$ cat config.mk
export PLATFORM = asap7
export DESIGN_NAME = key_event_gen
export DESIGN_NICKNAME = d
export VERILOG_FILES = /design/src/rtl/key_event_pkg.sv /design/src/rtl/key_event_fsm.sv /design/src/rtl/key_event_gen.sv
export SDC_FILE = /design/constraint.sdc
export NUM_CORES = 1
export LEC_CHECK = 0
export BUFFER_PORTS_ARGS = -buffer_cell BUFx2_ASAP7_75t_R
export CAP_MARGIN = 10
export CORE_MARGIN = 1
export CORE_UTILIZATION = 47
export CORNER = BC
export DETAILED_ROUTE_END_ITERATION = 8
export PLACE_DENSITY = 0.7
export SETUP_SLACK_MARGIN = 2.0
export SYNTH_ARGS = -nofsm -noshare
export SYNTH_HDL_FRONTEND = slang
export SYNTH_SLANG_ARGS = --single-unit
export TNS_END_PERCENT = 30
$ cat constraint.sdc
# times in ps, capacitances in fF
create_clock -name i_clk -period 310 [get_ports i_clk]
set_input_delay 93 -clock i_clk [delete_from_list [all_inputs] [get_ports i_clk]]
set_output_delay 93 -clock i_clk [all_outputs]
set_load 1 [all_outputs]
$ cat src/rtl/key_event_pkg.sv
// key_event_pkg
// Shared types and helpers for the key event generator.
//   key_fsm_e  : per-key debounce / repeat state
//   KEY_IDX_W  : width of the event code (supports up to 8 keys)
//   cnt_width(): tick-counter width, sized from the largest tick parameter
package key_event_pkg;

  typedef enum logic [2:0] {
    IDLE      = 3'd0,
    DEB_PRESS = 3'd1,
    HELD      = 3'd2,
    REPEATING = 3'd3,
    DEB_REL   = 3'd4
  } key_fsm_e;

  localparam int KEY_IDX_W = 3;

  // One spare bit above clog2(max) so the saturating counter never has to
  // stop short of any terminal-count value.
  function automatic int cnt_width(input int a, input int b, input int c);
    int m;
    m = a;
    if (b > m) m = b;
    if (c > m) m = c;
    if (m < 2) m = 2;
    return $clog2(m) + 1;
  endfunction

endpackage

$ cat src/rtl/key_event_fsm.sv
// key_event_fsm
// Debounce and auto-repeat state machine for a single synchronised key.
// All outputs are registered; the *_set outputs expose the values that will
// be loaded into the pulse registers on the next edge so the top level can
// build an event code aligned with the pulses.
//
// Ports:
//   i_clk, i_rst_n     clock, async active-low reset
//   i_key_s            synchronised key, 0 = pressed
//   i_tick             shared timebase strobe, one clk wide
//   o_key_state        debounced level, 0 = pressed
//   o_press_pulse      one-clk pulse on accepted press
//   o_release_pulse    one-clk pulse on accepted release
//   o_repeat_pulse     one-clk pulse per auto-repeat
//   o_press_set        press pulse to be registered this edge
//   o_repeat_set       repeat pulse to be registered this edge
//
// state     | meaning
// ----------+------------------------------------------------------------
// IDLE      | key released and accepted as released, no counting
// DEB_PRESS | key_s low, counting ticks before accepting the press
// HELD      | press accepted, counting ticks towards the first repeat
// REPEATING | repeating, counting ticks between repeat pulses
// DEB_REL   | key_s high while pressed, counting ticks before release
module key_event_fsm
  import key_event_pkg::*;
#(
  parameter int DEBOUNCE_TICKS     = 20,
  parameter int REPEAT_DELAY_TICKS = 500,
  parameter int REPEAT_RATE_TICKS  = 100
) (
  input  logic i_clk,
  input  logic i_rst_n,
  input  logic i_key_s,
  input  logic i_tick,
  output logic o_key_state,
  output logic o_press_pulse,
  output logic o_release_pulse,
  output logic o_repeat_pulse,
  output logic o_press_set,
  output logic o_repeat_set
);

  localparam int CNT_W = cnt_width(DEBOUNCE_TICKS, REPEAT_DELAY_TICKS, REPEAT_RATE_TICKS);

  localparam logic [CNT_W-1:0] DEB_LAST   = CNT_W'(DEBOUNCE_TICKS - 1);
  localparam logic [CNT_W-1:0] DELAY_LAST = CNT_W'(REPEAT_DELAY_TICKS - 1);
  localparam logic [CNT_W-1:0] RATE_LAST  = CNT_W'(REPEAT_RATE_TICKS - 1);
  localparam logic [CNT_W-1:0] CNT_MAX    = '1;

  key_fsm_e          r_state;
  key_fsm_e          w_state_nxt;
  logic [CNT_W-1:0]  r_count;
  logic [CNT_W-1:0]  w_count_nxt;
  logic [CNT_W-1:0]  w_count_inc;
  logic              r_key_state;
  logic              r_press;
  logic              r_release;
  logic              r_repeat;
  logic              w_press_nxt;
  logic              w_release_nxt;
  logic              w_repeat_nxt;
  logic              w_key_state_nxt;

  // Saturating increment: a count never wraps back to zero.
  assign w_count_inc = (r_count == CNT_MAX) ? r_count : r_count + CNT_W'(1);

  // A key_s change always takes priority over a tick on the same clk, so the
  // tick is only looked at in the else branch of each state.
  always_comb begin
    w_state_nxt   = r_state;
    w_count_nxt   = r_count;
    w_press_nxt   = 1'b0;
    w_release_nxt = 1'b0;
    w_repeat_nxt  = 1'b0;
    case (r_state)
      IDLE: begin
        if (!i_key_s) begin
          w_state_nxt = DEB_PRESS;
          w_count_nxt = '0;
        end
      end
      DEB_PRESS: begin
        if (i_key_s) begin
          w_state_nxt = IDLE;
          w_count_nxt = '0;
        end else if (i_tick) begin
          if (r_count == DEB_LAST) begin
            w_state_nxt = HELD;
            w_count_nxt = '0;
            w_press_nxt = 1'b1;
          end else begin
            w_count_nxt = w_count_inc;
          end
        end
      end
      HELD: begin
        if (i_key_s) begin
          w_state_nxt = DEB_REL;
          w_count_nxt = '0;
        end else if (i_tick) begin
          if (r_count == DELAY_LAST) begin
            w_state_nxt  = REPEATING;
            w_count_nxt  = '0;
            w_repeat_nxt = 1'b1;
          end else begin
            w_count_nxt = w_count_inc;
          end
        end
      end
      REPEATING: begin
        if (i_key_s) begin
          w_state_nxt = DEB_REL;
          w_count_nxt = '0;
        end else if (i_tick) begin
          if (r_count == RATE_LAST) begin
            w_count_nxt  = '0;
            w_repeat_nxt = 1'b1;
          end else begin
            w_count_nxt = w_count_inc;
          end
        end
      end
      DEB_REL: begin
        // A bounce back to pressed returns to HELD silently and restarts the
        // repeat delay from the beginning.
        if (!i_key_s) begin
          w_state_nxt = HELD;
          w_count_nxt = '0;
        end else if (i_tick) begin
          if (r_count == DEB_LAST) begin
            w_state_nxt   = IDLE;
            w_count_nxt   = '0;
            w_release_nxt = 1'b1;
          end else begin
            w_count_nxt = w_count_inc;
          end
        end
      end
      default: begin
        w_state_nxt = IDLE;
        w_count_nxt = '0;
      end
    endcase
  end

  // The level reads released only while the press is not yet accepted.
  assign w_key_state_nxt = (w_state_nxt == IDLE) || (w_state_nxt == DEB_PRESS);

  always_ff @(posedge i_clk or negedge i_rst_n) begin
    if (!i_rst_n) begin
      r_state     <= IDLE;
      r_count     <= '0;
      r_key_state <= 1'b1;
      r_press     <= 1'b0;
      r_release   <= 1'b0;
      r_repeat    <= 1'b0;
    end else begin
      r_state     <= w_state_nxt;
      r_count     <= w_count_nxt;
      r_key_state <= w_key_state_nxt;
      r_press     <= w_press_nxt;
      r_release   <= w_release_nxt;
      r_repeat    <= w_repeat_nxt;
    end
  end

  assign o_key_state     = r_key_state;
  assign o_press_pulse   = r_press;
  assign o_release_pulse = r_release;
  assign o_repeat_pulse  = r_repeat;
  assign o_press_set     = w_press_nxt;
  assign o_repeat_set    = w_repeat_nxt;

endmodule

$ cat src/rtl/key_event_gen.sv
// key_event_gen
// Synchronises and debounces N_KEYS raw active-low keys on a shared tick and
// turns them into single-clk press / release / auto-repeat events plus a
// prioritised event code for the downstream frequency/display logic.
//
// Ports:
//   i_clk              system clock (F_CLK Hz)
//   i_rst_n            asynchronous active-low reset
//   i_key              raw keys, 0 = pressed, asynchronous to i_clk
//   o_key_state        debounced level per key, 0 = pressed
//   o_press_pulse      one-clk pulse per accepted press
//   o_release_pulse    one-clk pulse per accepted release
//   o_repeat_pulse     one-clk pulse per auto-repeat
//   o_evt_valid        one-clk pulse when any press or repeat bit is set
//   o_evt_code         lowest key index with a press/repeat; holds otherwise
//
// F_CLK / F_TICK must divide to an integer of at least 2; N_KEYS is 1..8.
module key_event_gen
  import key_event_pkg::*;
#(
  parameter int F_CLK              = 50000000,
  parameter int F_TICK             = 1000,
  parameter int N_KEYS             = 6,
  parameter int DEBOUNCE_TICKS     = 20,
  parameter int REPEAT_DELAY_TICKS = 500,
  parameter int REPEAT_RATE_TICKS  = 100
) (
  input  logic                 i_clk,
  input  logic                 i_rst_n,
  input  logic [N_KEYS-1:0]    i_key,
  output logic [N_KEYS-1:0]    o_key_state,
  output logic [N_KEYS-1:0]    o_press_pulse,
  output logic [N_KEYS-1:0]    o_release_pulse,
  output logic [N_KEYS-1:0]    o_repeat_pulse,
  output logic                 o_evt_valid,
  output logic [KEY_IDX_W-1:0] o_evt_code
);

  localparam int TICK_DIV = F_CLK / F_TICK;
  localparam int TICK_W   = $clog2(TICK_DIV);

  localparam logic [TICK_W-1:0] TICK_LAST = TICK_W'(TICK_DIV - 1);

  logic [N_KEYS-1:0]    r_sync1;
  logic [N_KEYS-1:0]    r_sync2;
  logic [TICK_W-1:0]    r_tick_cnt;
  logic                 w_tick;
  logic [N_KEYS-1:0]    w_key_state;
  logic [N_KEYS-1:0]    w_press;
  logic [N_KEYS-1:0]    w_release;
  logic [N_KEYS-1:0]    w_repeat;
  logic [N_KEYS-1:0]    w_press_set;
  logic [N_KEYS-1:0]    w_repeat_set;
  logic [N_KEYS-1:0]    w_evt_set;
  logic                 w_evt_any;
  logic [KEY_IDX_W-1:0] w_evt_code_nxt;
  logic                 r_evt_valid;
  logic [KEY_IDX_W-1:0] r_evt_code;

  // Two-flop synchroniser; released (1) is the safe reset value so a key
  // held through reset is seen as a fresh falling edge afterwards.
  always_ff @(posedge i_clk or negedge i_rst_n) begin
    if (!i_rst_n) begin
      r_sync1 <= '1;
      r_sync2 <= '1;
    end else begin
      r_sync1 <= i_key;
      r_sync2 <= r_sync1;
    end
  end

  assign w_tick = (r_tick_cnt == TICK_LAST);

  always_ff @(posedge i_clk or negedge i_rst_n) begin
    if (!i_rst_n) begin
      r_tick_cnt <= '0;
    end else if (w_tick) begin
      r_tick_cnt <= '0;
    end else begin
      r_tick_cnt <= r_tick_cnt + TICK_W'(1);
    end
  end

  for (genvar gi = 0; gi < N_KEYS; gi++) begin : g_key
    key_event_fsm #(
      .DEBOUNCE_TICKS     (DEBOUNCE_TICKS),
      .REPEAT_DELAY_TICKS (REPEAT_DELAY_TICKS),
      .REPEAT_RATE_TICKS  (REPEAT_RATE_TICKS)
    ) u_fsm (
      .i_clk           (i_clk),
      .i_rst_n         (i_rst_n),
      .i_key_s         (r_sync2[gi]),
      .i_tick          (w_tick),
      .o_key_state     (w_key_state[gi]),
      .o_press_pulse   (w_press[gi]),
      .o_release_pulse (w_release[gi]),
      .o_repeat_pulse  (w_repeat[gi]),
      .o_press_set     (w_press_set[gi]),
      .o_repeat_set    (w_repeat_set[gi])
    );
  end

  // Encode from the pre-register pulse values so the registered event lands
  // on the same clk as the registered pulse vectors.
  assign w_evt_set = w_press_set | w_repeat_set;
  assign w_evt_any = |w_evt_set;

  // Scanning from the top down leaves the lowest set index as the winner.
  always_comb begin
    w_evt_code_nxt = r_evt_code;
    for (int i = N_KEYS - 1; i >= 0; i--) begin
      if (w_evt_set[i]) begin
        w_evt_code_nxt = KEY_IDX_W'(i);
      end
    end
  end

  always_ff @(posedge i_clk or negedge i_rst_n) begin
    if (!i_rst_n) begin
      r_evt_valid <= 1'b0;
      r_evt_code  <= '0;
    end else begin
      r_evt_valid <= w_evt_any;
      r_evt_code  <= w_evt_code_nxt;
    end
  end

  assign o_key_state     = w_key_state;
  assign o_press_pulse   = w_press;
  assign o_release_pulse = w_release;
  assign o_repeat_pulse  = w_repeat;
  assign o_evt_valid     = r_evt_valid;
  assign o_evt_code      = r_evt_code;

endmodule
Word level (Yosys, flattened, before mapping):

Index checks and enable logic that the tools add are counted.

* $add $sub $neg: 7
* equality and inequality tests: 73
* mux-type cells: 235
* bitwise gates (word level): 1
* reductions and logical operators: 26

Operator list (count)
* two-way mux 10 bit: 72
* one-hot mux 10 bit (5 select lines): 6
* two-way mux 3 bit: 72
* one-hot mux 3 bit (5 select lines): 6
* two-way mux 1 bit: 72
* adder 10 x 1 -> 10 bit, second input constant: 6
* equality test 10 bit, second input constant: 6
* equality test 10 x 5 -> 1 bit, second input constant: 6
* equality test 10 x 7 -> 1 bit, second input constant: 6
* equality test 10 x 9 -> 1 bit, second input constant: 6
* equality test 3 x 1 -> 1 bit, second input constant: 12
* equality test 3 x 2 -> 1 bit, second input constant: 12
* zero test 3 bit: 12
* != test 3 bit, second input constant: 10
* equality test 3 bit, second input constant: 6
* AND reduction 3 bit: 6
* adder 16 x 1 -> 16 bit, second input constant: 1
* equality test 16 bit, second input constant: 1
* two-way mux 16 bit: 1
* != test 2 bit, second input constant: 6
* one-hot mux 1 bit (2 select lines): 6
* logical OR 1 bit: 6
* != test 3 x 2 -> 1 bit, second input constant: 2
* bitwise OR 6 bit: 1
* 2 further kinds: 2

* bits in registers: 134
* output and inout port bits: 28
* logic and storage cells: 383

Depth between registers and ports, before layout:

Gate-level depths: netlist of the first run.

* depth after elaboration: 12
* gate-level depth with buffers: 11
* gate-level depth less buffers: 7

Cells and area by module:

From an unflattened synthesis of the first run, not the netlist that was laid out.

* cells, all modules: 856
* area, all modules: 116.334 um2

By module, submodules not included
* key_event_fsm (g_key[0].u_fsm ...): times used 3, cells an instance 127, area each 16.286 um2, seq. area each 6.444 um2
* key_event_fsm (g_key[3].u_fsm ...): times used 3, cells an instance 120, area each 15.951 um2, seq. area each 6.444 um2
* key_event_gen: times used 1, cells an instance 115, area each 19.625 um2, seq. area each 12.131 um2

Least setup slack after synthesis of the first run:

Ideal clock, no wire load.

* path type: reg2reg
* from: register r_tick_cnt[0]
* to: register g_key[4].u_fsm.r_count[7]
* arrival: 264.1 ps
* data required time: 294.6 ps
* path slack: 30.4 ps
* cell stages (with the launch flop): 10
* buffers on the path: 2
* period minus slack after synthesis: 279.6 ps
* cells stage by stage: DFFASRHQNx1 > OR4x1 > BUFx6f > OR4x2 > OA211x2 > OA21x2 > OR2x2 > BUFx2 > OR4x1 > OAI21x1

* cells in the longest elaborated chain, start to end: 4
* elaborated cells between the ends (all ways): 8
* classes of those cells: eq/ne (3); mux (4); reduce/logical (1)

Ends and longest elaborated chain
* from (decl): RTL line key_event_gen.sv:46 `logic [TICK_W-1:0] r_tick_cnt;`
* from (signal assigned): RTL line key_event_gen.sv:80 `r_tick_cnt <= r_tick_cnt + TICK_W'(1);`
* equality test 16 bit (*): RTL line key_event_gen.sv:72 `assign w_tick = (r_tick_cnt == TICK_LAST);`
* two-way mux 10 bit
* two-way mux 10 bit (on tied branches)
* one-hot mux 10 bit (5 select lines)
* to (signal assigned): RTL line key_event_fsm.sv:160 `r_count <= w_count_nxt;`
* to (decl): RTL line key_event_fsm.sv:53 `logic [CNT_W-1:0] r_count;`

Mark *: on every way between the ends. The rest lies on a longest branch, timed or not.
A chain may end at the register's enable or synchronous reset.

Worst setup path in the final report of the first run:

* from: register r_tick_cnt[8]
* to: register g_key[3].u_fsm.r_count[7]

* cells in the longest elaborated chain, start to end: 4
* elaborated cells between the ends (all ways): 8
* classes of those cells: eq/ne (3); mux (4); reduce/logical (1)

Ends and longest elaborated chain (RTL line)
* equality test 16 bit (*): key_event_gen.sv:72
* two-way mux 10 bit
* two-way mux 10 bit (on tied branches)
* one-hot mux 10 bit (5 select lines)
* to (signal assigned): key_event_fsm.sv:160
* to (decl): key_event_fsm.sv:53

Marked as above.

==> results of run 1 <==
==> metal layers <==
metal / vias up / track usage / wire [um]
M7: - / 0 / 0
M6: 0 / 0 / 0
M5: 0 / 0.01535 / 30
M4: 36 / 0.02191 / 164
M3: 392 / 0.1563 / 1043
M2: 4671 / 0.1980 / 860
M1: 3169 / - / -
==> critical path, delay by kind of cell, from the launching register on <==
kind             cells  cell delay (ps)
AND/OR/NAND/NOR      4              155
flip-flops           1               49
AO/OA/AOI/OAI        3               75
==> placed cells by master, fill, tap and decap left out, drive strengths merged <==
master,netlist,routed
DFFASRHQN,134,134
TIEHI,1,134
INV,116,129
BUF,68,69
NOR2,62,62
OR3,55,55
OA21,46,46
NAND2,45,45
AO21,44,44
AND3,38,38
AND2,34,34
OAI21,33,33
OR4,32,32
AOI21,28,28
AND4,19,19
OR2,19,19
OR5,16,16
AND5,13,13
OA211,12,12
AOI211,10,10
AOI22,8,8
XOR2,7,7
AO22,7,7
AO32,6,6
OAI22,6,6
NOR3,5,5
AO221,5,5
XNOR2,4,4
OA22,2,2
NAND3,2,2
AO211,2,2
AO31,1,1
==> worst max-delay path by stage <==
stage,cells after the start,slack [ps],endpoint,startpoint
2_1_floorplan,9,30,g_key[4].u_fsm.r_count[7],r_tick_cnt[0]
3_3_place_gp,7,21,g_key[3].u_fsm.r_count[7],r_tick_cnt[8]
3_5_place_dp,7,17,g_key[3].u_fsm.r_count[7],r_tick_cnt[8]
4_1_cts,7,14,g_key[3].u_fsm.r_count[7],r_tick_cnt[8]
5_1_grt,7,4,g_key[3].u_fsm.r_count[2],r_tick_cnt[8]
6_report,7,11,g_key[3].u_fsm.r_count[7],r_tick_cnt[8]
==> logic make-up (layout without fill, tap and decap cells) <==
group           count (synthesis)  in the layout  synth area share
compound gates                210            210            0.2030
other cells                     1            134         0.0003671
xor+xnor                       11             11           0.01481
simple gates                  340            340            0.2692
buf+inv                       184            198           0.08627
flops                         134            134            0.4263
==> sequential cells by signal (all words and copies together), names as in the netlist <==
name / cells
r_tick_cnt: 16
g_key.u_fsm.o_key_state: 6
o_evt_valid: 1
r_sync2: 6
o_evt_code: 3
g_key.u_fsm.r_count: 60
g_key.u_fsm.o_release_pulse: 6
r_sync1: 6
g_key.u_fsm.o_repeat_pulse: 6
g_key.u_fsm.r_state: 18
g_key.u_fsm.o_press_pulse: 6
==> Yosys cell counts, drive strengths merged <==
cell type	n
OR3	55
INV	116
BUF	68
AND2	34
AO221	5
AOI211	10
OA21	46
AO211	2
OAI21	33
OAI22	6
AO32	6
AOI21	28
XOR2	7
TIEHI	1
OA211	12
AO22	7
NAND3	2
AND5	13
NAND2	45
OA22	2
DFFASRHQN	134
OR5	16
XNOR2	4
AO21	44
NOR2	62
AND4	19
NOR3	5
AOI22	8
AO31	1
OR2	19
AND3	38
OR4	32
==> per-stage QoR <==
stage            util  setup WS [ps]  hold WS, ps  instances
2_1_floorplan       -          30.42        30.83       1013
3_3_place_gp   0.5116          21.25        31.02       1111
3_5_place_dp   0.5116          16.63        31.30       1111
4_1_cts        0.5311          13.82        26.35       1143
5_1_grt        0.5311          3.501        24.26       1143
6_report       0.5311          11.37        26.95       1143
==> area by class of cell <==
cell class / instances / share of cell area
Clock buffer: 19 / 0.02782
Clock inverter: 13 / 0.008943
Inverter: 116 / 0.03842
Multi-Input combinational cell: 561 / 0.4394
Sequential cell: 134 / 0.3847
Tap cell: 116 / 0.02562
Tie cell: 134 / 0.04439
Timing Repair Buffer: 50 / 0.03069
==> where the power goes <==
group          total, mW  switching (mW)  internal (mW)
registers          0.401         0.00900          0.392
logic             0.0963          0.0663         0.0300
clock network      0.653           0.296          0.358
==> reports/qor_table.md, run 1 <==
| Parameter | Reported |
|---|---|
| Total setup violations reported at the end of the flow | 0 |
| Boundary pin count | 36 |
| GRT Util Overall | 0.07979 |
| Number of placement rows | 58 |
| Routability congestion estimate from global placement | 0.5598 |
| Number of buffers added for setup after CTS | 0 |
| Routed vias/inst | 7.234 |
| Slowest cell on the critical path | OR5x1_ASAP7_75t_R |
| Multi-input logic area | 58.03 um^2 |
| Number of buffers on the longest clock path | 2 |
| Via count of the first global-routing pass | 7,209 |
| Worst slew slack as a fraction of its limit | 0.7155 |
| Shortest period the worst path allows | 298.6 ps |
| Total clock buffers created by CTS | 17 |
| Kind of capture point of the worst setup path | flop |
| Effective utilization at floorplan | 0.4792 |
| Cell Area, Synth | 119.1 um^2 |
| LEAKAGE | 64.50 nW |
| Floorplan die height | 17.92 um |
| Sequential share of the synthesized area | 0.4263 |
| Post-layout net count | 1,022 |
| Routed Wire Length | 2098 um |
| Area grow syn2layout | 10.83% |
| Cell type with the largest total area after synthesis | DFFASRHQNx1_ASAP7_75t_R |
| Worst IR Drop VDD | 5442 uV |
| Summed negative setup slack over all endpoints | 0 ps |
| R2R Path End | g_key[3].u_fsm.r_count[7] |
| Worst Hold Path EP | r_sync1[3] |
| FF+latch area | 50.80 um^2 |
| Kind of critical path | flop to flop |
| Startpoint type of the worst setup path | flop |
| RSZ-0062 raised after global routing | no |
| Number of instances resized during post-cts repair | 0 |
| Area after detailed placement | 127.2 um^2 |
| Sequence of cells on the critical path | OR2x2, OR5x1, OR3x1, OA21x2, AO21x1, OR4x1, OAI21x1 |
| Unique cell type count in the Yosys netlist | 38 |
| Min-delay src | i_key[3] |
| Cell area power density | 8711 nW/um^2 |
| DIE WIDTH | 17.92 um |
| Crit-path max FO | 13 |
| Cells taking the most area after synthesis | DFFASRHQNx1_ASAP7_75t_R, NOR2x1_ASAP7_75t_R, INVx1_ASAP7_75t_R |
| Antenna violation net count after detailed routing | 0 |
| First-pass GRT wire length | 3415 um |
| Synth top area share | 0.4263 |
| Highest Clock Rate | 3349 MHz |
| Slack of the worst reg-to-reg path | 11 ps |
| Number of max-slew violations in the final report | 0 |
| Reported max-cap violation count | 0 |
| Pin count of the biggest net entering global routing | 35 |
| Share of layout cells above drive strength 1 | 0.2074 |
| Required arrival time at the worst endpoint | 357 ps |
| Die footprint | 321.2 um^2 |
| Number of filler cells placed in the layout | 1,289 |
| Diode count | 0 |
| DRT Pass-1 Iters | 4 |
| Worst setup skew after layout | 4.559 ps |
| Number of vias in the routed layout | 8,268 |
| Count of cells along the worst hold path | 1 |
| Clock transition time at the flip-flop clock pins of the worst setup and hold paths | 13 ps |
| Status | complete, no violations |
| TritonCTS clock tree | done |
| Sum of net half-perimeters after detailed placement | 1540 um |
| Residual overflow from global routing | 0 |
| Count of input and output buffers | 35 |
| Reg-to-reg startpoint | r_tick_cnt[8] |
| Cell chosen for the clock root | BUFx4_ASAP7_75t_R |
| Worst min path class | primary input to flop |
| Worst path arrival time | 346 ps |
| TritonCTS sink count | 134 |
| Detail-routed net length per standard cell | 1.836 um |
| Mean Syn Cell Area | 0.1354 um^2 |
| Synthesis-stage register bit count | 134 |
| Cell count of the worst reg-to-reg path | 7 |
| Delay of the slowest cell on the worst path | 54 ps |
| Part of the cycle the worst path needs | 0.9633 |
| Synth warn | 1 |
| Initial DRC Count | 286 |
| Slew of the pin with the lowest slew margin | 91.03 ps |
| Final Hold Viols | 0 |
| Hold bufs inserted after CTS | 0 |
| Number of H-tree levels | 4 |
| Design Power | 1.150 mW |
| Gate Count Post-Synth | 880 |
| Std-Cell Core Area | 248.6 um^2 |
| DRC violations left | 0 |
| Total non-filler cell area in the finished layout | 132.1 um^2 |
| Skew-Pair Late Insertion Delay | 64 ps |
Power figures use the tool's default switching activity.
==> run 2, diff against run 1 <==
Settings changed: CTS_BUF_LIST from default to BUFx2_ASAP7_75t_R BUFx4_ASAP7_75t_R BUFx8_ASAP7_75t_R, RECOVER_POWER from default to 100.
==> reports/qor_table.md, run 2 (synthesis gave the netlist of run 1 again) <==
| Parameter | Reported | vs previous |
|---|---|---|
| Part of the cycle the worst path needs | 0.9553 | was 0.9633 |
| Skew-Pair Late Insertion Delay | 60 ps | was 64 ps |
| Share of the core filled with cells | 0.5264 | was 0.5311 |
| First-pass GRT wire length | 3426 um | was 3415 um |
| Antenna violation net count after detailed routing | 0 | unchanged |
| Post-Layout Cell Count | 1,143 | unchanged |
| DRC violations left | 0 | unchanged |
| Highest Clock Rate | 3377 MHz | was 3349 MHz |
| DRT Pass-1 Iters | 4 | unchanged |
| Number of buffers added for setup after CTS | 0 | unchanged |
| Worst slew slack as a fraction of its limit | 0.6302 | was 0.7155 |
| Total clock buffers created by CTS | 17 | unchanged |
| Cell chosen for the clock root | BUFx4_ASAP7_75t_R | unchanged |
| Most frequent cells in the layout | DFFASRHQNx1_ASAP7_75t_R, TIEHIx1_ASAP7_75t_R, INVx1_ASAP7_75t_R | unchanged |
| LEAKAGE | 62.62 nW | was 64.50 nW |
| Diode count | 0 | unchanged |
| Total setup violations reported at the end of the flow | 0 | unchanged |
| M3 routed WL | 1059 um | was 1043 um |
| Required arrival time at the worst endpoint | 353 ps | was 357 ps |
| Kind of capture point of the worst setup path | flop | unchanged |
| RSZ-0062 raised after global routing | no | unchanged |
| Startpoint type of the worst setup path | flop | unchanged |
| Share of layout cells above drive strength 1 | 0.2064 | was 0.2074 |
| Worst setup skew after layout | 4.445 ps | was 4.559 ps |
| Post-layout net count | 1,022 | unchanged |
| Number of instances resized during post-cts repair | 0 | unchanged |
| Routed Wire Length | 2109 um | was 2098 um |
| Boundary pin count | 36 | unchanged |
| Largest registers | g_key.u_fsm.r_count (60), g_key.u_fsm.r_state (18), r_tick_cnt (16) | unchanged |
| Slew of the pin with the lowest slew margin | 118.3 ps | was 91.03 ps |
| Number of buffers on the longest clock path | 2 | unchanged |
| Die footprint | 321.2 um^2 | unchanged |
| Pin count of the biggest net entering global routing | 35 | unchanged |
| TritonCTS sink count | 134 | unchanged |
| Number of H-tree levels | 4 | unchanged |
| Sum of net half-perimeters after detailed placement | 1540 um | unchanged |
| Detail-routed net length per standard cell | 1.845 um | was 1.836 um |
| Initial DRC Count | 252 | was 286 |
| Cell area power density | 8040 nW/um^2 | was 8711 nW/um^2 |
| Number of max-slew violations in the final report | 0 | unchanged |
| DIE WIDTH | 17.92 um | unchanged |
| Summed negative setup slack over all endpoints | 0 ps | unchanged |
| Number of placement rows | 58 | unchanged |
| Design Power | 1.052 mW | was 1.150 mW |
| Floorplan die height | 17.92 um | unchanged |
| Clock transition time at the flip-flop clock pins of the worst setup and hold paths | 14 ps | was 13 ps |
| Worst path arrival time | 339 ps | was 346 ps |
| Crit-path max FO | 15 | was 13 |
| GRT Util Overall | 0.07989 | was 0.07979 |
| Residual overflow from global routing | 0 | unchanged |
| Std-Cell Core Area | 248.6 um^2 | unchanged |
| Effective utilization at floorplan | 0.4792 | unchanged |
| Kind of critical path | flop to flop | unchanged |
| Reported max-cap violation count | 0 | unchanged |
| Shortest period the worst path allows | 296.1 ps | was 298.6 ps |
| Number of vias in the routed layout | 8,253 | was 8,268 |
| Total length of routed M4 wires | 157 um | was 164 um |
| Area grow syn2layout | 9.851% | was 10.83% |
| Routability congestion estimate from global placement | 0.5598 | unchanged |
| Final Hold Viols | 0 | unchanged |
| Number of cells in the design after placement | 1,111 | unchanged |
| Via count of the first global-routing pass | 7,239 | was 7,209 |
| Status | complete, no violations | unchanged |
| Max FFs per register | 60 | unchanged |
| Routed vias/inst | 7.220 | was 7.234 |
| Wire length on M2 | 862 um | was 860 um |
| Most flops, register | g_key.u_fsm.r_count | unchanged |
| Worst IR Drop VDD | 4189 uV | was 5442 uV |
| TritonCTS clock tree | done | unchanged |
| Worst min path class | flop to flop | was primary input to flop |
| Count of input and output buffers | 35 | unchanged |
| Hold bufs inserted after CTS | 0 | unchanged |
## run 2: report_power, final
group	switching [mW]	internal, mW	leakage [nW]	total [mW]
registers	0.00901	0.391	13.9	0.400
logic	0.0660	0.0287	45.2	0.0947
clock network	0.283	0.274	3.48	0.557
## run 2: worst paths after layout
check	startpoint	endpoint	slack (ps)	depth (start not counted)
max	r_tick_cnt[1]	g_key[3].u_fsm.r_count[7]	14	7
min	r_sync1[1]	r_sync2[1]	29	1
max reg2reg	r_tick_cnt[1]	g_key[3].u_fsm.r_count[7]	14	7
min reg2reg	r_sync1[1]	r_sync2[1]	29	1
max in group asynchronous	i_rst_n	r_sync2[4]	137	2
min in group asynchronous	i_rst_n	g_key[3].u_fsm.r_count[3]	38	1
## run 2: critical path, stage by stage, from the launching register on
cell	delay (ps)
DFFASRHQNx1_ASAP7_75t_R	52
OR4x1_ASAP7_75t_R	32
OR4x2_ASAP7_75t_R	44
OR2x2_ASAP7_75t_R	42
AO21x1_ASAP7_75t_R	24
AO21x1_ASAP7_75t_R	38
OR4x1_ASAP7_75t_R	36
OAI21x1_ASAP7_75t_R	7
## run 2: area by class of cell
type	count	area, um^2
fillers	1291	117.7
clock buffers	18	2.974
repair buffers	50	3.674
inverters	116	5.074
tie cells	134	5.861
well taps	116	3.383
flip-flops and latches	134	50.80
clock inverters	14	1.239
multi-input cells	561	57.88
## run 2: per-stage QoR
stage / area (um^2) / hold WS (ps) / setup slack (ps)
2_1_floorplan: 125.0 / 30.83 / 30.42
3_3_place_gp: 127.2 / 31.02 / 21.25
3_5_place_dp: 127.2 / 31.30 / 16.63
4_1_cts: 131.4 / 29.69 / 13.45
5_1_grt: 130.9 / 27.22 / 6.018
6_report: 130.9 / 29.12 / 13.87
## run 2: metal layers
metal | part of all wire | track usage
M6 | 0 | 0
M3 | 0.50 | 0.1574
M5 | 0.014 | 0.01460
M2 | 0.41 | 0.1984
M7 | 0 | 0
M4 | 0.074 | 0.02143
==> run 3, diff against run 2 <==
Settings changed: CORE_UTILIZATION 47 to 38, PLACE_DENSITY 0.7 to 0.6, SLEW_MARGIN from default to 15.
==> reports/qor_table.md, run 3 (synthesis gave the netlist of run 1 again) <==
| Parameter | Reported | vs previous |
|---|---|---|
| Status | complete, no violations | unchanged |
| R2R Path End | g_key[3].u_fsm.r_count[7] | unchanged |
| Skew-Pair Late Insertion Delay | 61 ps | was 60 ps |
| Initial DRC Count | 228 | was 252 |
| Delay of the slowest cell on the worst path | 55 ps | was 52 ps |
| Via count of the first global-routing pass | 7,331 | was 7,239 |
| Area grow syn2layout | 10.32% | was 9.851% |
| Cell chosen for the clock root | BUFx4_ASAP7_75t_R | unchanged |
| Hold bufs inserted after CTS | 0 | unchanged |
| Residual overflow from global routing | 0 | unchanged |
| Floorplan die height | 19.71 um | was 17.92 um |
| Number of instances resized during post-cts repair | 0 | unchanged |
| Number of placement rows | 65 | was 58 |
| Reg-to-reg startpoint | r_tick_cnt[0] | was r_tick_cnt[1] |
| Min-delay src | r_sync1[1] | unchanged |
| Area after detailed placement | 127.6 um^2 | was 127.2 um^2 |
| Routed Wire Length | 2190 um | was 2109 um |
| Multi-input logic area | 57.88 um^2 | unchanged |
| Kind of critical path | flop to flop | unchanged |
| Shortest period the worst path allows | 300.1 ps | was 296.1 ps |
| Detail-routed net length per standard cell | 1.891 um | was 1.845 um |
| Boundary pin count | 36 | unchanged |
| Die footprint | 388.4 um^2 | was 321.2 um^2 |
| Worst setup skew after layout | 5.134 ps | was 4.445 ps |
| Sum of net half-perimeters after detailed placement | 1618 um | was 1540 um |
| DRC violations left | 0 | unchanged |
| Worst min path class | flop to flop | unchanged |
| Post-Layout Cell Count | 1,158 | was 1,143 |
| Effective utilization at floorplan | 0.3845 | was 0.4792 |
| Share of layout cells above drive strength 1 | 0.2072 | was 0.2064 |
| Slowest cell on the critical path | DFFASRHQNx1_ASAP7_75t_R | unchanged |
| Total setup violations reported at the end of the flow | 0 | unchanged |
| Slack of the worst reg-to-reg path | 10 ps | was 14 ps |
| Reported max-cap violation count | 0 | unchanged |
| DRT Pass-1 Iters | 4 | unchanged |
| Routability congestion estimate from global placement | 0.5588 | was 0.5598 |
| Std-Cell Core Area | 309.9 um^2 | was 248.6 um^2 |
| Summed negative setup slack over all endpoints | 0 ps | unchanged |
| Highest Clock Rate | 3332 MHz | was 3377 MHz |
| Worst path arrival time | 344 ps | was 339 ps |
| Crit-path max FO | 15 | unchanged |
| Number of max-slew violations in the final report | 0 | unchanged |
| DIE WIDTH | 19.71 um | was 17.92 um |
| Number of buffers on the longest clock path | 2 | unchanged |
| Startpoint type of the worst setup path | flop | unchanged |
| Sequence of cells on the critical path | OR4x1, OR4x2, OR2x2, AO21x1, AO21x1, OR4x1, OAI21x1 | unchanged |
| Most flops, register | g_key.u_fsm.r_count | unchanged |
| Diode count | 0 | unchanged |
| Number of cells in the design after placement | 1,126 | was 1,111 |
| Clock transition time at the flip-flop clock pins of the worst setup and hold paths | 13 ps | was 14 ps |
| First-pass GRT wire length | 3584 um | was 3426 um |
| Slew of the pin with the lowest slew margin | 132.2 ps | was 118.3 ps |
| Total clock buffers created by CTS | 17 | unchanged |
| Worst Hold Path EP | r_sync2[1] | unchanged |
| Part of the cycle the worst path needs | 0.9682 | was 0.9553 |
| Number of H-tree levels | 4 | unchanged |
| Routed vias/inst | 7.161 | was 7.220 |
| Kind of capture point of the worst setup path | flop | unchanged |
| LEAKAGE | 62.75 nW | was 62.62 nW |
| Pin count of the biggest net entering global routing | 33 | was 35 |
| Worst hold slack after final layout | 28.58 ps | was 29.12 ps |
| Count of input and output buffers | 35 | unchanged |
| FF+latch area | 50.80 um^2 | unchanged |
| Total non-filler cell area in the finished layout | 131.4 um^2 | was 130.9 um^2 |
| TritonCTS sink count | 134 | unchanged |
| Largest registers | g_key.u_fsm.r_count (60), g_key.u_fsm.r_state (18), r_tick_cnt (16) | unchanged |
| RSZ-0062 raised after global routing | no | unchanged |
| Number of filler cells placed in the layout | 1,611 | was 1,291 |
| GRT Util Overall | 0.07028 | was 0.07989 |
| Number of vias in the routed layout | 8,293 | was 8,253 |
| Number of buffers added for setup after CTS | 0 | unchanged |
| Cell count of the worst reg-to-reg path | 7 | unchanged |
| Count of cells along the worst hold path | 1 | unchanged |
| Max FFs per register | 60 | unchanged |
| Worst IR Drop VDD | 2945 uV | was 4189 uV |
| Final Hold Viols | 0 | unchanged |
| Most frequent cells in the layout | DFFASRHQNx1_ASAP7_75t_R, TIEHIx1_ASAP7_75t_R, INVx1_ASAP7_75t_R | unchanged |
| Post-layout net count | 1,023 | was 1,022 |
| TritonCTS clock tree | done | unchanged |
| Worst slew slack as a fraction of its limit | 0.5870 | was 0.6302 |
| Antenna violation net count after detailed routing | 0 | unchanged |
| Cell area power density | 8050 nW/um^2 | was 8040 nW/um^2 |
| Required arrival time at the worst endpoint | 353 ps | about the same |
==> run 3: worst max-delay path: cells and delay by family, from the launching register on <==
family / cells / cell delay (ps)
compound gates: 3 / 69
flops: 1 / 55
simple gates: 4 / 155
==> run 3: layout make-up <==
cell class,count,area share
multi-input combinational,561,0.4404
sequential,134,0.3865
tie,134,0.04459
inverter,116,0.03860
tap,130,0.02884
timing repair buffer,51,0.02862
clock buffer,20,0.02529
clock inverter,12,0.007210
==> run 3: per-stage QoR <==
stage	total power [mW]	utilization	setup slack (ps)
floorplan	0.4833	-	30.42
global placement	0.5073	0.4119	20.19
detailed placement	0.5071	0.4119	16.14
CTS	1.071	0.4256	13.79
global route	1.099	0.4241	2.787
finish	1.058	0.4241	9.856
==> run 3: worst max path at each step <==
stage | from | end | cells after the start
2_1_floorplan | r_tick_cnt[0] | g_key[4].u_fsm.r_count[7] | 9
3_3_place_gp | r_tick_cnt[0] | g_key[4].u_fsm.r_count[7] | 7
3_5_place_dp | r_tick_cnt[0] | g_key[4].u_fsm.r_count[7] | 7
4_1_cts | r_tick_cnt[0] | g_key[4].u_fsm.r_count[7] | 7
5_1_grt | r_tick_cnt[0] | g_key[3].u_fsm.r_count[7] | 7
6_report | r_tick_cnt[0] | g_key[3].u_fsm.r_count[7] | 7
==> run 3: power breakdown <==
part	internal (mW)	switching [mW]
registers	0.391	0.00894
logic	0.0292	0.0665
clock network	0.295	0.267
total	0.716	0.342
==> run 3: layer usage <==
layer | GRT usage | wire length, um | vias up
M7 | 0 | 0 | -
M6 | 0 | 0 | 0
M5 | 0.01547 | 32 | 0
M4 | 0.01854 | 148 | 33
M3 | 0.1357 | 1074 | 377
M2 | 0.1744 | 934 | 4712
M1 | - | - | 3171
